This design was run with modified .lib files in place of the original ASAP7 PDK's. Gate delays, capacitances and power were changed (see the excerpt below), so these are not the results of the original ASAP7. The PDK's .lef, .gds and wire RC files are unchanged.

File: src/rtl/lfsr_draw_pkg.sv
// Shared types and helpers for the LFSR draw generator.
// Combinational helpers only, no latency.
// No flow control at this level.
package lfsr_draw_pkg;

    // Draw FSM: FILL samples candidates, HOLD presents an accepted value
    typedef enum logic {
        FILL = 1'b0,
        HOLD = 1'b1
    } draw_state_t;

    // Maximal-length feedback masks (bit i set feeds reg[i] into the XOR)
    // and nonzero default seeds for common widths
    localparam logic [7:0]  TAPS_8  = 8'hB8;
    localparam logic [7:0]  SEED_8  = 8'h5A;
    localparam logic [12:0] TAPS_13 = 13'h100D;
    localparam logic [12:0] SEED_13 = 13'h1CAB;
    localparam logic [15:0] TAPS_16 = 16'hD008;
    localparam logic [15:0] SEED_16 = 16'hACE1;
    localparam logic [31:0] TAPS_32 = 32'h8020_0003;
    localparam logic [31:0] SEED_32 = 32'hDEAD_BEEF;

    // One Fibonacci shift: new bit 0 is the XOR of the tapped bits.
    // Operands are zero-extended; the caller keeps the low WIDTH bits.
    function automatic logic [31:0] lfsr_step(input logic [31:0] r, input logic [31:0] taps);
        return {r[30:0], ^(r & taps)};
    endfunction

endpackage

File: src/rtl/lfsr_core.sv
// LFSR register with load, multi-step advance and all-zero recovery.
// Register updates one cycle after load/adv; cand_out is combinational.
// No backpressure: advances whenever adv is high, load takes priority.
module lfsr_core
    import lfsr_draw_pkg::*;
#(
    parameter int               WIDTH  = 13,
    parameter logic [WIDTH-1:0] TAPS   = 13'h100D,
    parameter logic [WIDTH-1:0] SEED   = 13'h1CAB,
    parameter int               STEPS  = 1,
    parameter int               CAND_W = 3
) (
    input  logic              clk,
    input  logic              rst_n,
    input  logic              adv,
    input  logic              load,
    input  logic [WIDTH-1:0]  seed_in,
    output logic [WIDTH-1:0]  state_out,
    output logic [CAND_W-1:0] cand_out,
    output logic              lockup
);

    logic [WIDTH-1:0] reg_q;
    logic [WIDTH-1:0] adv_val;
    logic [WIDTH-1:0] raw_val;
    logic [WIDTH-1:0] nxt_val;
    logic             upd;
    logic             zero_hit;
    logic             lockup_q;

    // Unrolled STEPS-fold shift of the current register
    always_comb begin
        adv_val = reg_q;
        for (int i = 0; i < STEPS; i++) begin
            adv_val = WIDTH'(lfsr_step(32'(adv_val), 32'(TAPS)));
        end
    end

    // Load beats advance; any written all-zero value is replaced by SEED
    always_comb begin
        raw_val = reg_q;
        upd     = 1'b0;
        if (load) begin
            raw_val = seed_in;
            upd     = 1'b1;
        end else if (adv) begin
            raw_val = adv_val;
            upd     = 1'b1;
        end
        zero_hit = upd && (raw_val == '0);
        nxt_val  = zero_hit ? SEED : raw_val;
    end

    // Register state and the one-cycle lockup flag
    always_ff @(posedge clk or negedge rst_n) begin
        if (!rst_n) begin
            reg_q    <= SEED;
            lockup_q <= 1'b0;
        end else begin
            reg_q    <= nxt_val;
            lockup_q <= zero_hit;
        end
    end

    assign state_out = reg_q;
    assign cand_out  = nxt_val[CAND_W-1:0];
    assign lockup    = lockup_q;

endmodule

File: src/rtl/lfsr_draw_gen.sv
// LFSR random source with a [0, RANGE-1] rejection-sampled draw port (LFSR_DRAW_NO_REPEAT_EN rejects repeats).
// First draw_valid 1..MAX_REJECT+1 cycles after reset or after a handshake.
// draw_value held with draw_valid until draw_ready; draw_ready ignored while sampling.
module lfsr_draw_gen
    import lfsr_draw_pkg::*;
#(
    parameter int               WIDTH      = 13,
    parameter logic [WIDTH-1:0] TAPS       = 13'h100D,
    parameter logic [WIDTH-1:0] SEED       = 13'h1CAB,
    parameter int               STEPS      = 1,
    parameter int               RANGE      = 7,
    parameter int               MAX_REJECT = 4,
    localparam int              VAL_W      = $clog2(RANGE)
) (
    input  logic             clk,
    input  logic             rst_n,
    input  logic             en,
    input  logic             load,
    input  logic [WIDTH-1:0] seed_in,
    output logic [WIDTH-1:0] state_out,
    output logic             draw_valid,
    input  logic             draw_ready,
    output logic [VAL_W-1:0] draw_value,
    output logic             lockup
);

    localparam int               RC_W    = (MAX_REJECT < 1) ? 1 : $clog2(MAX_REJECT + 1);
    localparam logic [VAL_W:0]   RANGE_X = (VAL_W + 1)'(RANGE);
    localparam logic [VAL_W-1:0] RANGE_V = VAL_W'(RANGE);

    draw_state_t      state_q, state_d;
    logic [VAL_W-1:0] value_q, value_d;
    logic [RC_W-1:0]  rcnt_q, rcnt_d;
    logic [VAL_W-1:0] cand;
    logic             in_range;
    logic             at_limit;
    logic             repeat_hit;

    // The register free-runs on en and is always stepped while sampling
    lfsr_core #(
        .WIDTH  (WIDTH),
        .TAPS   (TAPS),
        .SEED   (SEED),
        .STEPS  (STEPS),
        .CAND_W (VAL_W)
    ) u_core (
        .clk       (clk),
        .rst_n     (rst_n),
        .adv       (en || (state_q == FILL)),
        .load      (load),
        .seed_in   (seed_in),
        .state_out (state_out),
        .cand_out  (cand),
        .lockup    (lockup)
    );

    assign in_range = {1'b0, cand} < RANGE_X;
    assign at_limit = (rcnt_q == RC_W'(MAX_REJECT));

`ifdef LFSR_DRAW_NO_REPEAT_EN
    logic [VAL_W-1:0] last_q;
    logic             last_vld_q;

    // Remember the most recently delivered value
    always_ff @(posedge clk or negedge rst_n) begin
        if (!rst_n) begin
            last_q     <= '0;
            last_vld_q <= 1'b0;
        end else if ((state_q == HOLD) && draw_ready) begin
            last_q     <= value_q;
            last_vld_q <= 1'b1;
        end
    end

    assign repeat_hit = last_vld_q && (cand == last_q);
`else
    assign repeat_hit = 1'b0;
`endif

    // Sampling decision: accept, fall back after MAX_REJECT misses, or retry
    always_comb begin
        state_d = state_q;
        value_d = value_q;
        rcnt_d  = rcnt_q;
        case (state_q)
            FILL: begin
                if (in_range && !repeat_hit) begin
                    value_d = cand;
                    rcnt_d  = '0;
                    state_d = HOLD;
                end else if (at_limit) begin
                    // cand < 2*RANGE, so one subtraction always lands in range
                    value_d = in_range ? cand : (cand - RANGE_V);
                    rcnt_d  = '0;
                    state_d = HOLD;
                end else begin
                    rcnt_d  = rcnt_q + 1'b1;
                end
            end
            HOLD: begin
                if (draw_ready) begin
                    state_d = FILL;
                end
            end
            default: state_d = FILL;
        endcase
    end

    // FSM, held value and rejection counter
    always_ff @(posedge clk or negedge rst_n) begin
        if (!rst_n) begin
            state_q <= FILL;
            value_q <= '0;
            rcnt_q  <= '0;
        end else begin
            state_q <= state_d;
            value_q <= value_d;
            rcnt_q  <= rcnt_d;
        end
    end

    assign draw_valid = (state_q == HOLD);
    assign draw_value = value_q;

endmodule

File: config.mk
export PLATFORM = asap7
export DESIGN_NAME = lfsr_draw_gen
export DESIGN_NICKNAME = d
export VERILOG_FILES = /design/src/rtl/lfsr_draw_pkg.sv /design/src/rtl/lfsr_core.sv /design/src/rtl/lfsr_draw_gen.sv
export SDC_FILE = /design/constraint.sdc
export NUM_CORES = 1
export LEC_CHECK = 0
export BC_NLDM_LIB_FILES = /design/modified/asap7sc7p5t_AO_RVT_FF_nldm_211120.lib /design/modified/asap7sc7p5t_INVBUF_RVT_FF_nldm_220122.lib /design/modified/asap7sc7p5t_OA_RVT_FF_nldm_211120.lib /design/modified/asap7sc7p5t_SIMPLE_RVT_FF_nldm_211120.lib /design/modified/asap7sc7p5t_SEQ_RVT_FF_nldm_220123.lib
export BUFFER_PORTS_ARGS = -buffer_cell BUFx2_ASAP7_75t_R
export CAP_MARGIN = 20
export CORE_ASPECT_RATIO = 1.2
export CORE_MARGIN = 1.2
export CORE_UTILIZATION = 53
export CORNER = BC
export DETAILED_ROUTE_END_ITERATION = 8
export HOLD_SLACK_MARGIN = 2.0
export PLACE_DENSITY_LB_ADDON = 0.15
export SYNTH_ARGS = -nofsm -noshare
export SYNTH_HDL_FRONTEND = slang
export SYNTH_SLANG_ARGS = --single-unit
File: constraint.sdc
# times in ps, capacitances in fF
create_clock -name clk -period 265 [get_ports clk]
set_clock_uncertainty 10 [all_clocks]
set_input_delay 13.25 -clock clk [delete_from_list [all_inputs] [get_ports clk]]
set_output_delay 13.25 -clock clk [all_outputs]
set_load 0.5 [all_outputs]
File: asap7_excerpts/config.mk
# Excerpt of asap7/config.mk
# The design's config.mk overrides what is set with ?=.
export DONT_USE_CELLS          = *x1p*_ASAP7* *xp*_ASAP7*
export DONT_USE_CELLS          += SDF* ICG*
export MIN_ROUTING_LAYER       ?= M2
export MIN_CLK_ROUTING_LAYER   ?= M4
export MAX_ROUTING_LAYER       ?= M7
File: asap7_excerpts/tech.lef
# Excerpt of asap7/lef/asap7_tech_1x_201209.lef
LAYER M1
  TYPE ROUTING ;
  DIRECTION VERTICAL ;
  PITCH 0.036 ;
  WIDTH 0.018 ;
END M1
LAYER M2
  TYPE ROUTING ;
  DIRECTION HORIZONTAL ;
  WIDTH 0.018 ;
  PITCH 0.045 0.036 ;
END M2
LAYER M3
  TYPE ROUTING ;
  DIRECTION VERTICAL ;
  PITCH 0.036 ;
  WIDTH 0.018 ;
END M3
LAYER M4
  TYPE ROUTING ;
  DIRECTION HORIZONTAL ;
  PITCH 0.048 ;
  WIDTH 0.024 ;
END M4
LAYER M5
  TYPE ROUTING ;
  DIRECTION VERTICAL ;
  PITCH 0.048 ;
  WIDTH 0.024 ;
END M5
LAYER M6
  TYPE ROUTING ;
  DIRECTION HORIZONTAL ;
  PITCH 0.064 ;
  WIDTH 0.032 ;
END M6
LAYER M7
  TYPE ROUTING ;
  DIRECTION VERTICAL ;
  PITCH 0.064 ;
  WIDTH 0.032 ;
  TYPE ROUTING ;
  DIRECTION VERTICAL ;
END M7
# Excerpt of asap7/lef/asap7sc7p5t_28_R_1x_220121a.lef
SITE asap7sc7p5t
  CLASS CORE ;
  SIZE 0.054 BY 0.270 ;
END asap7sc7p5t
File: asap7_excerpts/setRC.tcl
# Excerpt of asap7/setRC.tcl
# Resistance in kohm and capacitance in fF, per um of wire. Final timing uses extracted values instead.
set_layer_rc -layer M2 -resistance 4.62311E-02 -capacitance 1.84542E-01
set_layer_rc -layer M3 -resistance 3.63251E-02 -capacitance 1.53955E-01
set_layer_rc -layer M4 -resistance 2.03083E-02 -capacitance 1.89434E-01
set_layer_rc -layer M5 -resistance 1.93005E-02 -capacitance 1.71593E-01
set_layer_rc -layer M6 -resistance 1.18619E-02 -capacitance 1.76146E-01
set_layer_rc -layer M7 -resistance 1.25311E-02 -capacitance 1.47030E-01
set_wire_rc -signal -resistance 3.23151E-02 -capacitance 1.73323E-01
set_wire_rc -clock -resistance 5.13971E-02 -capacitance 1.44549E-01
File: asap7_excerpts/modified/cells.lib
/* Modified .lib (not the original ASAP7 values) */
/* Excerpt of the modified library that the flow read. It holds, for a selection of cell families,
   the type with the most instances after synthesis (run 1). Some cells of the worst setup path
   after synthesis (run 1) are included. Some of that path's arcs have their delay table, with only
   the index points near the path's slews and loads. Of an arc's conditions, only those that set its
   delay on the path are kept. Further tables are examples, with their first few index points only.
   All files have the units and conditions of the first. Other cells, attributes and tables are
   omitted. */
/* /design/modified/asap7sc7p5t_AO_RVT_FF_nldm_211120.lib (modified) */
library (asap7sc7p5t_AO_RVT_FF_nldm_211120) {
  delay_model : table_lookup;
  capacitive_load_unit (1,ff);
  leakage_power_unit : "1pW";
  time_unit : "1ps";
  voltage_unit : "1V";
  nom_voltage : 0.77;
  lu_table_template (delay_template_7x7_x1) {
    variable_1 : input_net_transition;
    variable_2 : total_output_net_capacitance;
  }
  cell (AO21x1_ASAP7_75t_R) {
    area : 0.08748;
    leakage_power () {
      value : 202.577;
    }
    pin (Y) {
      direction : output;
      function : "(A1 * A2) + (B)";
      max_capacitance : 46.08;
    }
    pin (A1) {
      direction : input;
      capacitance : 0.75021;
    }
    pin (A2) {
      direction : input;
      capacitance : 0.767349;
    }
    pin (B) {
      direction : input;
      capacitance : 0.7677;
    }
  }
  cell (AO221x1_ASAP7_75t_R) {
    area : 0.1458;
    pin (Y) {
      direction : output;
      function : "(A1 * A2) + (B1 * B2) + (C)";
      max_capacitance : 46.08;
      timing () {
        related_pin : "B1";
        timing_sense : positive_unate;
        timing_type : combinational;
        when : "(A1 * !A2 * B2 * !C)";
        cell_rise (delay_template_7x7_x1) {
          index_1 ("10, 20, 40");
          index_2 ("0.72, 1.44");
          values ( \
            "17.1938, 19.6349", \
            "19.8324, 22.2662", \
            "23.628, 26.1088" \
          );
        }
      }
    }
    pin (A1) {
      direction : input;
      capacitance : 0.634522;
    }
    pin (A2) {
      direction : input;
      capacitance : 0.593157;
    }
    pin (B1) {
      direction : input;
      capacitance : 0.690226;
    }
    pin (B2) {
      direction : input;
      capacitance : 0.650479;
    }
    pin (C) {
      direction : input;
      capacitance : 0.646639;
    }
  }
  cell (AOI21x1_ASAP7_75t_R) {
    area : 0.11664;
    pin (Y) {
      direction : output;
      function : "(!A1 * !B) + (!A2 * !B)";
      max_capacitance : 23.04;
      timing () {
        related_pin : "A1";
        timing_sense : negative_unate;
        timing_type : combinational;
        cell_rise (delay_template_7x7_x1) {
          index_1 ("5, 10");
          index_2 ("2.88, 5.76, 11.52");
          values ( \
            "12.0001, 18.9463, 32.6971", \
            "13.0618, 20.0482, 33.8527" \
          );
        }
      }
    }
    pin (A1) {
      direction : input;
      capacitance : 1.50015;
    }
    pin (A2) {
      direction : input;
      capacitance : 1.31862;
    }
    pin (B) {
      direction : input;
      capacitance : 1.50236;
    }
  }
}
/* /design/modified/asap7sc7p5t_INVBUF_RVT_FF_nldm_220122.lib (modified) */
library (asap7sc7p5t_INVBUF_RVT_FF_nldm_211120) {
  lu_table_template (delay_template_7x7_x1) {
    variable_1 : input_net_transition;
    variable_2 : total_output_net_capacitance;
  }
  cell (BUFx2_ASAP7_75t_R) {
    area : 0.0729;
    leakage_power () {
      value : 182.655;
    }
    pin (Y) {
      direction : output;
      function : "A";
      max_capacitance : 92.16;
    }
    pin (A) {
      direction : input;
      capacitance : 0.802088;
    }
  }
  cell (BUFx3_ASAP7_75t_R) {
    area : 0.08748;
    pin (Y) {
      direction : output;
      function : "A";
      max_capacitance : 92.16;
      timing () {
        related_pin : "A";
        timing_sense : positive_unate;
        timing_type : combinational;
        cell_fall (delay_template_7x7_x1) {
          index_1 ("5, 10, 20");
          index_2 ("5.76, 11.52");
          values ( \
            "9.90126, 12.7799", \
            "10.8662, 13.746", \
            "12.7176, 15.605" \
          );
        }
      }
    }
    pin (A) {
      direction : input;
      capacitance : 0.963983;
    }
  }
  cell (INVx1_ASAP7_75t_R) {
    area : 0.04374;
    leakage_power () {
      value : 54.7952;
    }
    pin (Y) {
      direction : output;
      function : "!A";
      max_capacitance : 46.08;
      timing () {
        related_pin : "A";
        timing_sense : negative_unate;
        timing_type : combinational;
        cell_rise (delay_template_7x7_x1) {
          index_1 ("5, 10, 20");
          index_2 ("0.72, 1.44, 2.88");
          values ( \
            "3.1918, 4.40543, 6.78193", \
            "4.1001, 5.43889, 7.80468", \
            "5.38553, 7.16385, 9.96607" \
          );
        }
      }
    }
    pin (A) {
      direction : input;
      capacitance : 0.840971;
    }
  }
}
/* /design/modified/asap7sc7p5t_OA_RVT_FF_nldm_211120.lib (modified) */
library (asap7sc7p5t_OA_RVT_FF_nldm_211120) {
  lu_table_template (delay_template_7x7_x1) {
    variable_1 : input_net_transition;
    variable_2 : total_output_net_capacitance;
  }
  power_lut_template (power_template_7x7_x1) {
    variable_1 : input_transition_time;
    variable_2 : total_output_net_capacitance;
  }
  cell (OA211x2_ASAP7_75t_R) {
    area : 0.11664;
    leakage_power () {
      value : 248.306;
    }
    pin (Y) {
      direction : output;
      function : "(A1 * B * C) + (A2 * B * C)";
      max_capacitance : 92.16;
      timing () {
        related_pin : "C";
        timing_sense : positive_unate;
        timing_type : combinational;
        when : "(A1 * A2 * B)";
        cell_fall (delay_template_7x7_x1) {
          index_1 ("5, 10, 20");
          index_2 ("2.88, 5.76");
          values ( \
            "27.0433, 31.1963", \
            "28.4295, 32.5939", \
            "31.3865, 35.5374" \
          );
        }
      }
      internal_power () {
        related_pin : "C";
        when : "(!A1 * A2 * B)";
        rise_power (power_template_7x7_x1) {
          index_1 ("5, 10, 20");
          index_2 ("1.44, 2.88");
          values ( \
            "0.215265, 0.220893", \
            "0.213269, 0.218706", \
            "0.210791, 0.215384" \
          );
        }
      }
    }
    pin (A1) {
      direction : input;
      capacitance : 0.573636;
    }
    pin (A2) {
      direction : input;
      capacitance : 0.604644;
    }
    pin (B) {
      direction : input;
      capacitance : 0.463238;
    }
    pin (C) {
      direction : input;
      capacitance : 0.474097;
    }
  }
}
/* /design/modified/asap7sc7p5t_SIMPLE_RVT_FF_nldm_211120.lib (modified) */
library (asap7sc7p5t_SIMPLE_RVT_FF_nldm_250407) {
  lu_table_template (delay_template_7x7) {
    variable_1 : input_net_transition;
    variable_2 : total_output_net_capacitance;
  }
  power_lut_template (power_template_7x7) {
    variable_1 : input_transition_time;
    variable_2 : total_output_net_capacitance;
  }
  cell (AND2x2_ASAP7_75t_R) {
    area : 0.08748;
    cell_leakage_power : 208.368;
    leakage_power () {
      value : 208.368;
    }
    pin (Y) {
      direction : output;
      function : "(A * B)";
      max_capacitance : 92.16;
      timing () {
        related_pin : "A";
        timing_sense : positive_unate;
        timing_type : combinational;
        cell_rise (delay_template_7x7) {
          index_1 ("5, 10");
          index_2 ("1.44, 2.88, 5.76");
          values ( \
            "8.50268, 9.9586, 12.4701", \
            "9.07021, 10.5247, 13.0329" \
          );
        }
      }
    }
    pin (A) {
      direction : input;
      capacitance : 0.588148;
    }
    pin (B) {
      direction : input;
      capacitance : 0.600091;
    }
  }
  cell (NAND2x1_ASAP7_75t_R) {
    area : 0.08748;
    cell_leakage_power : 133.632;
    leakage_power () {
      value : 133.632;
    }
    pin (Y) {
      direction : output;
      function : "(!A) + (!B)";
      max_capacitance : 46.08;
      timing () {
        related_pin : "A";
        timing_sense : negative_unate;
        timing_type : combinational;
        cell_rise (delay_template_7x7) {
          index_1 ("5, 10, 20");
          index_2 ("0.72, 1.44, 2.88");
          values ( \
            "4.88561, 6.14704, 8.59906", \
            "5.91821, 7.18717, 9.65588", \
            "7.74541, 9.25527, 11.8213" \
          );
        }
      }
    }
    pin (A) {
      direction : input;
      capacitance : 1.48899;
    }
    pin (B) {
      direction : input;
      capacitance : 1.49116;
    }
  }
  cell (NOR2x1_ASAP7_75t_R) {
    area : 0.08748;
    cell_leakage_power : 102.297;
    leakage_power () {
      value : 102.297;
    }
    pin (Y) {
      direction : output;
      function : "(!A * !B)";
      max_capacitance : 46.08;
      timing () {
        related_pin : "A";
        timing_sense : negative_unate;
        timing_type : combinational;
        cell_rise (delay_template_7x7) {
          index_1 ("5, 10");
          index_2 ("0.72, 1.44, 2.88");
          values ( \
            "5.83477, 7.45926, 10.6366", \
            "6.88282, 8.55916, 11.7524" \
          );
        }
      }
    }
    pin (A) {
      direction : input;
      capacitance : 1.52522;
    }
    pin (B) {
      direction : input;
      capacitance : 1.54587;
    }
  }
  cell (OR4x1_ASAP7_75t_R) {
    area : 0.10206;
    cell_leakage_power : 121.556;
    leakage_power () {
      value : 121.556;
    }
    pin (Y) {
      direction : output;
      function : "(A) + (B) + (C) + (D)";
      max_capacitance : 46.08;
      timing () {
        related_pin : "B";
        timing_sense : positive_unate;
        timing_type : combinational;
        cell_fall (delay_template_7x7) {
          index_1 ("10, 20, 40");
          index_2 ("0.72, 1.44, 2.88");
          values ( \
            "21.9704, 24.5296, 28.7134", \
            "23.8753, 26.4281, 30.614", \
            "27.3017, 29.9538, 34.2031" \
          );
        }
      }
      timing () {
        related_pin : "D";
        timing_sense : positive_unate;
        timing_type : combinational;
        cell_fall (delay_template_7x7) {
          index_1 ("5, 10, 20, 40");
          index_2 ("2.88, 5.76, 11.52");
          values ( \
            "29.4253, 36.4773, 49.0422", \
            "30.1265, 37.1779, 49.7423", \
            "31.4739, 38.5124, 51.0909", \
            "33.7039, 40.8025, 53.3954" \
          );
        }
      }
      internal_power () {
        related_pin : "D";
        rise_power (power_template_7x7) {
          index_1 ("5, 10, 20");
          index_2 ("0.72, 1.44, 2.88");
          values ( \
            "0.20611, 0.212821, 0.218948", \
            "0.204325, 0.211147, 0.216787", \
            "0.202044, 0.206822, 0.212438" \
          );
        }
      }
    }
    pin (A) {
      direction : input;
      capacitance : 0.768608;
    }
    pin (B) {
      direction : input;
      capacitance : 0.717965;
    }
    pin (C) {
      direction : input;
      capacitance : 0.716431;
    }
    pin (D) {
      direction : input;
      capacitance : 0.737618;
    }
  }
  cell (TIEHIx1_ASAP7_75t_R) {
    area : 0.04374;
    cell_leakage_power : 1.33186;
    leakage_power () {
      value : 1.33186;
    }
    pin (H) {
      direction : output;
      function : "1";
    }
  }
  cell (XNOR2x2_ASAP7_75t_R) {
    area : 0.16038;
    cell_leakage_power : 225.373;
    leakage_power () {
      value : 225.373;
    }
    pin (Y) {
      direction : output;
      function : "(A * B) + (!A * !B)";
      max_capacitance : 92.16;
      timing () {
        related_pin : "A";
        timing_sense : non_unate;
        timing_type : combinational;
        cell_rise (delay_template_7x7) {
          index_1 ("5, 10");
          index_2 ("1.44, 2.88");
          values ( \
            "16.5882, 18.4022", \
            "17.5126, 19.3308" \
          );
        }
      }
    }
    pin (A) {
      direction : input;
      capacitance : 1.17964;
    }
    pin (B) {
      direction : input;
      capacitance : 1.10563;
    }
  }
}
/* /design/modified/asap7sc7p5t_SEQ_RVT_FF_nldm_220123.lib (modified) */
library (asap7sc7p5t_SEQ_RVT_FF_nldm_220123) {
  lu_table_template (delay_template_7x7) {
    variable_1 : input_net_transition;
    variable_2 : total_output_net_capacitance;
  }
  power_lut_template (passive_power_template_7x1) {
    variable_1 : input_transition_time;
  }
  cell (DFFASRHQNx1_ASAP7_75t_R) {
    area : 0.37908;
    leakage_power () {
      value : 398.502;
    }
    pin (QN) {
      direction : output;
      function : "IQN";
      max_capacitance : 46.08;
      timing () {
        related_pin : "CLK";
        timing_sense : non_unate;
        timing_type : rising_edge;
        cell_fall (delay_template_7x7) {
          index_1 ("5, 10");
          index_2 ("2.88, 5.76");
          values ( \
            "23.8459, 28.7588", \
            "24.6302, 29.5417" \
          );
        }
      }
    }
    pin (CLK) {
      direction : input;
      capacitance : 0.598751;
      internal_power () {
        when : "(!D * !RESETN * !SETN * !QN)";
        rise_power (passive_power_template_7x1) {
          index_1 ("5, 10, 20");
          values ( \
            "0.230805, 0.227465, 0.224231" \
          );
        }
      }
    }
    pin (D) {
      direction : input;
      capacitance : 0.741881;
    }
    pin (RESETN) {
      direction : input;
      capacitance : 0.955462;
    }
    pin (SETN) {
      direction : input;
      capacitance : 1.38571;
    }
    ff (IQN,IQNN) {
      clear : "!SETN";
      clocked_on : "CLK";
      next_state : "!D";
      preset : "!RESETN";
    }
  }
}
Results with the modified .lib:
The excerpt's cells in the synthesized netlist (run 1)
{ "synth_cell_usage": {"columns": ["cell_type", "n", "total_area_um2"], "rows": [
  ["INVx1", 29, 1.268],
  ["DFFASRHQNx1", 21, 7.961],
  ["OR4x1", 18, 1.837],
  ["OA211x2", 11, 1.283],
  ["AO21x1", 8, 0.700],
  ["NAND2x1", 6, 0.525],
  ["BUFx2", 6, 0.437],
  ["AND2x2", 5, 0.437],
  ["AOI21x1", 3, 0.350],
  ["BUFx3", 2, 0.175],
  ["NOR2x1", 2, 0.175],
  ["XNOR2x2", 1, 0.160],
  ["AO221x1", 1, 0.146],
  ["TIEHIx1", 1, 0.044],
  ["other types (14)", 39, 4.155],
  ["total", 153, 19.654]
]} }

Slew, load and delay along the worst setup path after synthesis (run 1)
OpenSTA, ideal clock, no wires.
{ "synth_path_start": {"kind": "register -> register", "launch_clk_at_ps": 0.0} }
{ "synth_path_arcs": {"columns": ["cell_type", "pins", "edge_in_out", "input_slew_ps", "load_cap_fF", "cell_delay_ps", "t_out_ps"], "rows": [
  ["DFFASRHQNx1", "CLK -> QN", "rise -> fall", 0.0, 5.27, 27.1, 27.1],
  ["BUFx2", "A -> Y", "fall -> fall", 19.5, 6.99, 15.3, 42.4],
  ["OR4x1", "B -> Y", "fall -> fall", 12.2, 0.47, 21.5, 63.9],
  ["OA211x2", "C -> Y", "fall -> fall", 7.6, 3.54, 28.7, 92.6],
  ["OR4x1", "D -> Y", "fall -> fall", 14.8, 2.98, 31.0, 123.7],
  ["OR4x1", "B -> Y", "fall -> fall", 18.9, 0.96, 24.5, 148.2],
  ["BUFx3", "A -> Y", "fall -> fall", 10.0, 7.70, 11.8, 160.0],
  ["AOI21x1", "A1 -> Y", "fall -> rise", 9.5, 3.22, 13.8, 173.8],
  ["AO221x1", "B1 -> Y", "rise -> rise", 23.3, 0.74, 20.5, 194.3]
]} }
{ "synth_path_end": {"arrival_time_ps": 194.3, "t_required_ps": 247.4, "setup_slack_ps": 53.1} }

Results with the modified .lib:
==> flow_summary.yaml, run 1 <==
global_route:
  overflow: 0
  gr-usage-all-layers_pct: 7.85
  grt_pass1_wl_um: 717
  grt_pass1_vias: 1656
  grt_max_degree: 24
power:
  power_density_nw_per_um2: 13000
  vdd_drop_max_uv: 4850
  p_leak_nw: 24.3
synthesis:
  avgSynthCellArea_um2: 0.128
  synth_cells: 153
  synth.area.top_cells: "DFFASRHQNx1 (41%), OR4x1 (9.3%), OA211x2 (6.5%), INVx1 (6.5%), OR3x1 (4.9%)"
  ys_types: 28
  ys_seq_area_share_pct: 40.5
  synth_top_area_share_pct: 40.5
  ys_warn_count: 1
  syn-cell-area_um2: 19.7
  ys_seq_elements: 21
  yosysTopAreaCell: "DFFASRHQNx1"
cts:
  htree_levels: 1
  cts_tree: "done"
  numCtsBuffers: 3
  clk_pin_slew_ps: 20
  clock-sinks: 21
  ctsLongestPathBuffers: 2
  clock_latency_ps: 23
  cts-root-buf: "BUFx2"
  cts_setup_buffers: 0
route:
  wl_um: 446
  num_vias: 1631
  post_drt_wl_per_cell_um: 1.69
  drc: 0
  drtAntennaViolNets: 0
  drt_first_iter_violations: 22
  dr.pass1.iters: 4
  viasPerCell: 6.18
floorplan:
  ios: 36
  coreArea_um2: 35.7
  initial_core_util_pct: 55.1
  die_h_um: 9.07
  rows: 24
  fp.dieArea_um2: 72.2
  die_w_um: 7.96
final_layout:
  antenna_cells: 0
  mostFrequentLayoutCells: "BUFx2 (50), INVx1 (29), DFFASRHQNx1 (21), TIEHIx1 (21), OR4x1 (18)"
  drive_above_1_share_pct: 38.0
  fin_cells: 264
  final-seq-area_um2: 7.96
  area_growth_pct: 27.2
  layout_commonest_cell: "BUFx2"
  num-fill-cells: 205
  nNetsFinal: 235
  multi_input_area_um2: 9.62
critical_path:
  crit_fanout: 21
  crit_start: "draw_valid"
  cp.arrival_ps: 243
  path_class: "flip-flop to flip-flop"
  cp-end-kind: "flip-flop"
  r2r_slack_ps: 26
  cp_data_required_time_ps: 270
  endpoint: "rcnt_q[2]"
  r2r-start: "draw_valid"
  rr_worst_depth: 7
  reg2reg_to: "rcnt_q[2]"
  critPathLaunchType: "flip-flop"
timing:
  clock.fmax_ghz: 4.19
  fin_setup_tns_ps: 0
  finalSetupViolCount: 0
  layout_min_cycle_time_ps: 239
  slew_violations: 0
  hold_viol_final: 0
  rsz0062_at_grt: "false"
  worst_slew_pin_slew_ps: 52.1
  fin_crit_sh_pct: 90.0
  relSlewSlack_pct: 83.7
place:
  port-buffer-count: 35
  dp.cells: 249
  dp_hpwl_um: 338
  place.gp.congestion: 0.512
flow_run:
  max_cap_viol_count: 0
status:
  status: "complete, no violations"
worst_hold_path:
  hold_path.class: "input port to asynchronous set/reset pin"
-- critical path, stage by stage, from the launching register on --
cell and delay (ps):
DFFASRHQNx1 28, BUFx3 17, OR4x1 23, OA211x2 29, OR4x1 32, OR4x1 45, AOI21x1 22, AO32x1 22
-- repair_timing --
| item | in CTS | in global routing |
|---|---|---|
| resized for setup | 0 | 0 |
| setup endpoints to repair | 0 | 0 |
| hold buffers | 11 | 0 |
| endpoints found under the hold margin | 26 | 0 |
-- where the power goes --
group	switching (mW)	total, mW	internal (mW)
clock	0.0437	0.0560	0.0123
combinational	0.0960	0.161	0.0645
sequential	0.0185	0.109	0.0905
total	0.158	0.326	0.167
-- logic make-up (layout without fill, tap and decap cells) --
logic type      after synthesis  in the layout  synth area share, %
simple gates                 53             53                 25.7
compound gates               38             38                 21.6
xor+xnor                      2              2                 1.63
other cells                   1             21                0.223
flops                        21             21                 40.5
buf+inv                      38             81                 10.3
-- metrics by stage --
stage | instance area (um^2) | hold WS (ps) | utilization, % | total power, mW | worst slack (ps)
2_1_floorplan | 20.5 | -9.90 | - | 0.230 | 53.1
3_3_place_gp | 23.9 | 10.5 | 67.0 | 0.265 | 28.7
3_5_place_dp | 23.9 | 11.0 | 67.0 | 0.268 | 25.6
4_1_cts | 25.0 | 4.22 | 70.0 | 0.326 | 27.7
5_1_grt | 25.0 | 3.50 | 70.0 | 0.340 | 22.1
6_report | 25.0 | 3.30 | 70.0 | 0.326 | 26.4
-- registers in the layout, summed over array words and instances (netlist names) --
signal            flops
u_core.state_out     13
draw_value            3
rcnt_q                3
draw_valid            1
u_core.lockup         1
-- cell usage after synthesis --
cell type / number
NAND3x1: 1
BUFx2: 6
AO221x1: 1
TIEHIx1: 1
AND3x1: 2
AO21x1: 8
AOI21x1: 3
OR4x1: 18
OA211x2: 11
DFFASRHQNx1: 21
BUFx6f: 1
AND2x2: 5
AOI211x1: 1
AO22x1: 1
NOR2x1: 2
XOR2x2: 1
OA21x2: 6
BUFx3: 2
NOR2x2: 1
OR2x2: 5
OAI21x1: 3
AO32x1: 3
AND4x1: 2
XNOR2x2: 1
INVx1: 29
OR3x1: 11
NAND2x1: 6
AOI22x1: 1
-- layout make-up --
class                      instances  area share, %
multi-input combinational         93           38.5
clock buffer                       4           1.17
tap                               48           5.60
timing repair buffer              48           14.1
sequential                        21           31.9
inverter                          29           5.08
tie                               21           3.68
-- worst min path at each step --
stage | end | startpoint | slack (ps) | depth (start not counted)
after floorplan | u_core.state_out[0] | rst_n | -10 | 0
after global placement | draw_valid | draw_ready | 10 | 2
after detailed placement | draw_valid | draw_ready | 11 | 2
after CTS | u_core.state_out[11] | seed_in[11] | 4 | 4
after global routing | u_core.state_out[11] | seed_in[11] | 4 | 4
final | u_core.state_out[7] | rst_n | 3 | 4
-- per-layer routing --
| layer | vias to the layer above | track usage, % | share of wire, % | wire, um |
|---|---|---|---|---|
| M7 | - | 0 | 0 | 0 |
| M6 | 0 | 0 | 0 | 0 |
| M5 | 0 | 2.51 | 4.7 | 21 |
| M4 | 21 | 2.15 | 8.5 | 38 |
| M3 | 92 | 17.9 | 54 | 239 |
| M2 | 880 | 15.1 | 33 | 147 |
| M1 | 638 | - | - | - |
(Power assumes the default switching activity.)
==> run 2: changes to the inputs <==
- GPL_TIMING_DRIVEN: default -> 0
Results with the modified .lib:
==> flow_summary.yaml, run 2 (synthesis results as in run 1) <==
critical_path:
  critPathLaunchType: "flip-flop"
  crit_fanout: 10
  cpLargestDelayFamily: "simple AND/OR/NAND/NOR gates"
  crit_start: "draw_valid"
  cp-end-kind: "flip-flop"
  cp_data_required_time_ps: 271
  r2r-start: "draw_valid"
  critPathBufInv: 2
  cpMostUsedCell: "OR4x1"
  slowest_stage: "OR4x1"
  cpPeakStageDelay_ps: 32
  path_class: "flip-flop to flip-flop"
  cp_cell_sequence: "BUFx2 -> OR4x1 -> OA211x2 -> OR4x1 -> OR4x1 -> BUFx3 -> AOI21x1 -> AO221x1"
  cp.arrival_ps: 230
status:
  status: "complete, no violations"
power:
  p_leak_nw: 25.3
  power_density_nw_per_um2: 12800
  vdd_drop_max_uv: 4470
route:
  wl_m4_um: 45
  dr.pass1.iters: 4
  viasPerCell: 6.17
  m2_length_um: 147
  drtAntennaViolNets: 0
  wl_um: 449
  post_drt_wl_per_cell_um: 1.66
  dr_wl_m3_um: 236
  drc: 0
  num_vias: 1672
  drt_first_iter_violations: 60
floorplan:
  rows: 24
  coreArea_um2: 35.7
  fp.dieArea_um2: 72.2
  ios: 36
  die_h_um: 9.07
  die_w_um: 7.96
  initial_core_util_pct: 55.1
final_layout:
  drive_above_1_share_pct: 39.9
  antenna_cells: 0
  area_growth_pct: 30.1
  mostFrequentLayoutCells: "BUFx2 (56), INVx1 (29), DFFASRHQNx1 (21), TIEHIx1 (21), OR4x1 (18)"
  nNetsFinal: 242
  multi_input_area_um2: 9.62
  final-seq-area_um2: 7.96
  largest_register_ffs: 13
  num-fill-cells: 211
  layout_commonest_cell: "BUFx2"
timing:
  finalSetupViolCount: 0
  clock.fmax_ghz: 4.47
  layout_min_cycle_time_ps: 224
  hold_viol_final: 0
  fin_crit_sh_pct: 84.5
  fin_setup_tns_ps: 0
  slew_violations: 0
  worst_slew_pin_slew_ps: 40.4
  rsz0062_at_grt: "false"
  fin_ws_ps: 41.2
  relSlewSlack_pct: 87.4
cts:
  clk_pin_slew_ps: 18
  postCtsResizedCells: 0
  clock-sinks: 21
  ctsLongestPathBuffers: 2
  cts_hold_buf: 11
  clock_latency_ps: 22
  numCtsBuffers: 3
  cts_tree: "done"
  cts-root-buf: "BUFx2"
  htree_levels: 1
  cts_setup_buffers: 0
global_route:
  m2_usage_pct: 15.4
  overflow: 0
  grt.m3_usage_pct: 17.9
  grt_max_degree: 13
  grtUsagem4_pct: 2.09
  grt_busiest_layer: "M3"
  gr-usage-all-layers_pct: 7.94
  grt_pass1_wl_um: 726
  grt_pass1_vias: 1656
worst_hold_path:
  hold_path.class: "input port to flip-flop"
  hp-start: "seed_in[5]"
place:
  place_ws_ps: 43.1
  dp_hpwl_um: 340
  port-buffer-count: 35
  place.gp.congestion: 0.482
flow_run:
  max_cap_viol_count: 0
## run 2: cell type report
type | count | share of cell area (%)
clock buffers | 4 | 1.14
flip-flops and latches | 21 | 31.1
multi-input cells | 93 | 37.6
tie cells | 21 | 3.59
well taps | 48 | 5.47
repair buffers | 46 | 13.1
plain buffers | 9 | 2.96
inverters | 29 | 4.96
## run 2: final timing paths
path	endpoint	cells past startpoint	slack [ps]
setup / recovery	rcnt_q[1]	8	41
hold / removal	u_core.state_out[5]	4	5
setup reg to reg	rcnt_q[1]	8	41
hold reg to reg	draw_value[0]	2	21
max in group asynchronous	u_core.state_out[2]	5	208
min in group asynchronous	u_core.state_out[3]	4	7
## run 2: report_power, final
group          switching, mW  internal (mW)  total, mW
Sequential            0.0192         0.0906      0.110
Combinational         0.0966         0.0664      0.163
Clock                 0.0422         0.0123     0.0544
## run 2: metrics by stage
stage	hold slack, ps	utilization, %	instance area [um^2]	cells	total power, mW
2_1_floorplan	-9.90	-	20.5	173	0.230
3_3_place_gp	10.4	68.6	24.5	256	0.268
3_5_place_dp	10.9	68.6	24.5	256	0.271
4_1_cts	4.31	71.7	25.6	271	0.328
5_1_grt	3.36	71.7	25.6	271	0.343
6_report	4.56	71.7	25.6	271	0.327
## run 2: worst register-to-register path, stage by stage, from the launching register on
cell,delay [ps]
DFFASRHQNx1,30
BUFx2,17
OR4x1,23
OA211x2,29
OR4x1,32
OR4x1,25
BUFx3,12
AOI21x1,17
AO221x1,22
## run 2: layer usage
layer / vias up / share of wire (%)
M6: 0 / 0
M3: 116 / 53
M2: 884 / 33
M1: 652 / -
M5: 0 / 4.2
M7: - / 0
M4: 20 / 10
==> run 3: changes to the inputs <==
- ABC_AREA: default -> 1
- CORE_UTILIZATION: 53 -> 50
- clock period: 265 -> 200 ps (I/O delays scaled with it)
Results with the modified .lib:
==> flow_summary.yaml, run 3 <==
status:
  status: "complete, no violations"
critical_path:
  crit_start: "draw_valid"
  critPathLaunchType: "flip-flop"
  r2r_slack_ps: 18
  path_class: "flip-flop to flip-flop"
  rr_worst_depth: 11
  cp.arrival_ps: 187
  crit_fanout: 10
  endpoint: "rcnt_q[0]"
  cp-end-kind: "flip-flop"
  r2r-start: "draw_valid"
  reg2reg_to: "rcnt_q[0]"
  cp_data_required_time_ps: 205
synthesis:
  synth_ff_type: "DFFASRHQNx1"
  synth_cells: 173
  synth.area.top_cells: "DFFASRHQNx1 (35%), OAI21x1 (14%), NAND2x1 (9.3%), AND3x1 (5.8%), OR2x2 (5.0%)"
  avgSynthCellArea_um2: 0.131
  yosysTopAreaCell: "DFFASRHQNx1"
  syn-cell-area_um2: 22.6
  ys_warn_count: 1
  synth_common_cells: "OAI21x1 (28), NAND2x1 (24), INVx1 (23), DFFASRHQNx1 (21), AND3x1 (15)"
  ys_seq_elements: 21
  synth_top_area_share_pct: 35.2
  ys_seq_area_share_pct: 35.2
  ys_types: 30
  yosysMostFrequentCell: "OAI21x1"
  async_flop_share_pct: 100
cts:
  htree_levels: 1
  clk_pin_slew_ps: 21
  cts_tree: "done"
  clock_latency_ps: 23
  cts-root-buf: "BUFx2"
  numCtsBuffers: 3
  clock-sinks: 21
  ctsLongestPathBuffers: 2
global_route:
  grt_max_degree: 22
  grt_pass1_vias: 1692
  gr-usage-all-layers_pct: 7.43
  grt_pass1_wl_um: 790
  overflow: 0
route:
  post_drt_wl_per_cell_um: 1.55
  drtAntennaViolNets: 0
  wl_um: 464
  num_vias: 1678
  wl_m4_um: 34
  drc: 0
  m2_length_um: 163
  viasPerCell: 5.59
  dr_wl_m3_um: 247
  drt_first_iter_violations: 30
  dr.pass1.iters: 2
power:
  total_power_mw: 0.695
  power_density_nw_per_um2: 23900
  p_leak_nw: 32.0
  vdd_drop_max_uv: 4020
floorplan:
  coreArea_um2: 42.5
  ios: 36
  rows: 26
  fp.dieArea_um2: 83.4
  initial_core_util_pct: 53.2
  die_w_um: 8.54
  die_h_um: 9.76
timing:
  worst_slew_pin_slew_ps: 66.6
  rsz0062_at_grt: "false"
  slew_violations: 0
  fin_setup_tns_ps: 0
  layout_min_cycle_time_ps: 182
  finalSetupViolCount: 0
  hold_viol_final: 0
  fin_crit_sh_pct: 90.8
  relSlewSlack_pct: 79.2
  clock.fmax_ghz: 5.51
final_layout:
  final-seq-area_um2: 7.96
  mostFrequentLayoutCells: "BUFx2 (55), OAI21x1 (28), NAND2x1 (24)"
  fin_cells: 300
  antenna_cells: 0
  largest_register_ffs: 13
  num-fill-cells: 258
  layout_commonest_cell: "BUFx2"
  multi_input_area_um2: 12.3
  area_growth_pct: 28.6
  drive_above_1_share_pct: 41.1
  nNetsFinal: 267
place:
  dp_hpwl_um: 360
  port-buffer-count: 34
  dp.cells: 279
  place.gp.congestion: 0.495
worst_hold_path:
  hp-start: "seed_in[12]"
  hold_path.class: "input port to flip-flop"
flow_run:
  max_cap_viol_count: 0
==> run 3: timing repair <==
action	4_1_cts	5_1_grt
hold buffers	16	1
endpoints found under the hold margin	32	4
setup buffers	0	0
gates resized for setup	0	0
==> run 3: how the worst min path moves through the flow <==
stage | end | cells past startpoint | slack, ps
2_1_floorplan | u_core.state_out[0] | 0 | -13
3_3_place_gp | u_core.state_out[8] | 1 | 13
3_5_place_dp | u_core.state_out[8] | 1 | 12
4_1_cts | u_core.state_out[8] | 3 | 2
5_1_grt | u_core.state_out[12] | 4 | 2
6_report | u_core.state_out[12] | 4 | 2
==> run 3: stage by stage <==
| stage | util, % | hold slack (ps) | area (um^2) | worst slack, ps |
|---|---|---|---|---|
| final | 68.5 | 2.32 | 29.1 | 18.4 |
| after global routing | 68.5 | 2.04 | 29.1 | 15.8 |
| after CTS | 68.3 | 2.12 | 29.0 | 23.6 |
| after detailed placement | 64.7 | 12.5 | 27.5 | 25.8 |
| after global placement | 64.7 | 12.6 | 27.5 | 27.0 |
| after floorplan | - | -13.2 | 23.5 | 36.0 |
==> run 3: power by group <==
part	total [mW]	switching [mW]	internal [mW]
combinational	0.441	0.290	0.151
sequential	0.171	0.0378	0.134
clock	0.0822	0.0594	0.0228
==> run 3: routing by layer <==
| layer | vias to the layer above | part of all wire [%] | track usage [%] |
|---|---|---|---|
| M1 | 677 | - | - |
| M5 | 0 | 3.9 | 2.19 |
| M6 | 0 | 0 | 0 |
| M4 | 20 | 7.3 | 1.97 |
| M7 | - | 0 | 0 |
| M3 | 78 | 53 | 16.4 |
| M2 | 903 | 35 | 15.1 |
==> run 3: cells by family after synthesis <==
family	synth area share (%)
and+or+nand+nor	33.7
DFF	35.2
xor gates and xnor gates	2.84
AOI/OAI and AO/OA	17.9
buffers and inverters	10.1
other	0.194
==> run 3: worst max-delay path, cell delays in order, from the launching register on <==
cell and delay (ps):
DFFASRHQNx1 27, BUFx12f 9, INVx5 6, BUFx6f 10, AND3x1 8, OAI21x1 20, AND2x2 11, AND3x4 11
NAND2x2 5, NAND2x2 9, AND4x2 21, AO21x2 15
==> run 3: area by class of cell <==
class | count | area share (%)
well taps | 52 | 5.22
tie cells | 21 | 3.16
inverters | 26 | 4.21
repair buffers | 51 | 12.8
multi-input cells | 117 | 42.3
flip-flops and latches | 21 | 27.4
clock buffers | 4 | 1.25
plain buffers | 8 | 3.66
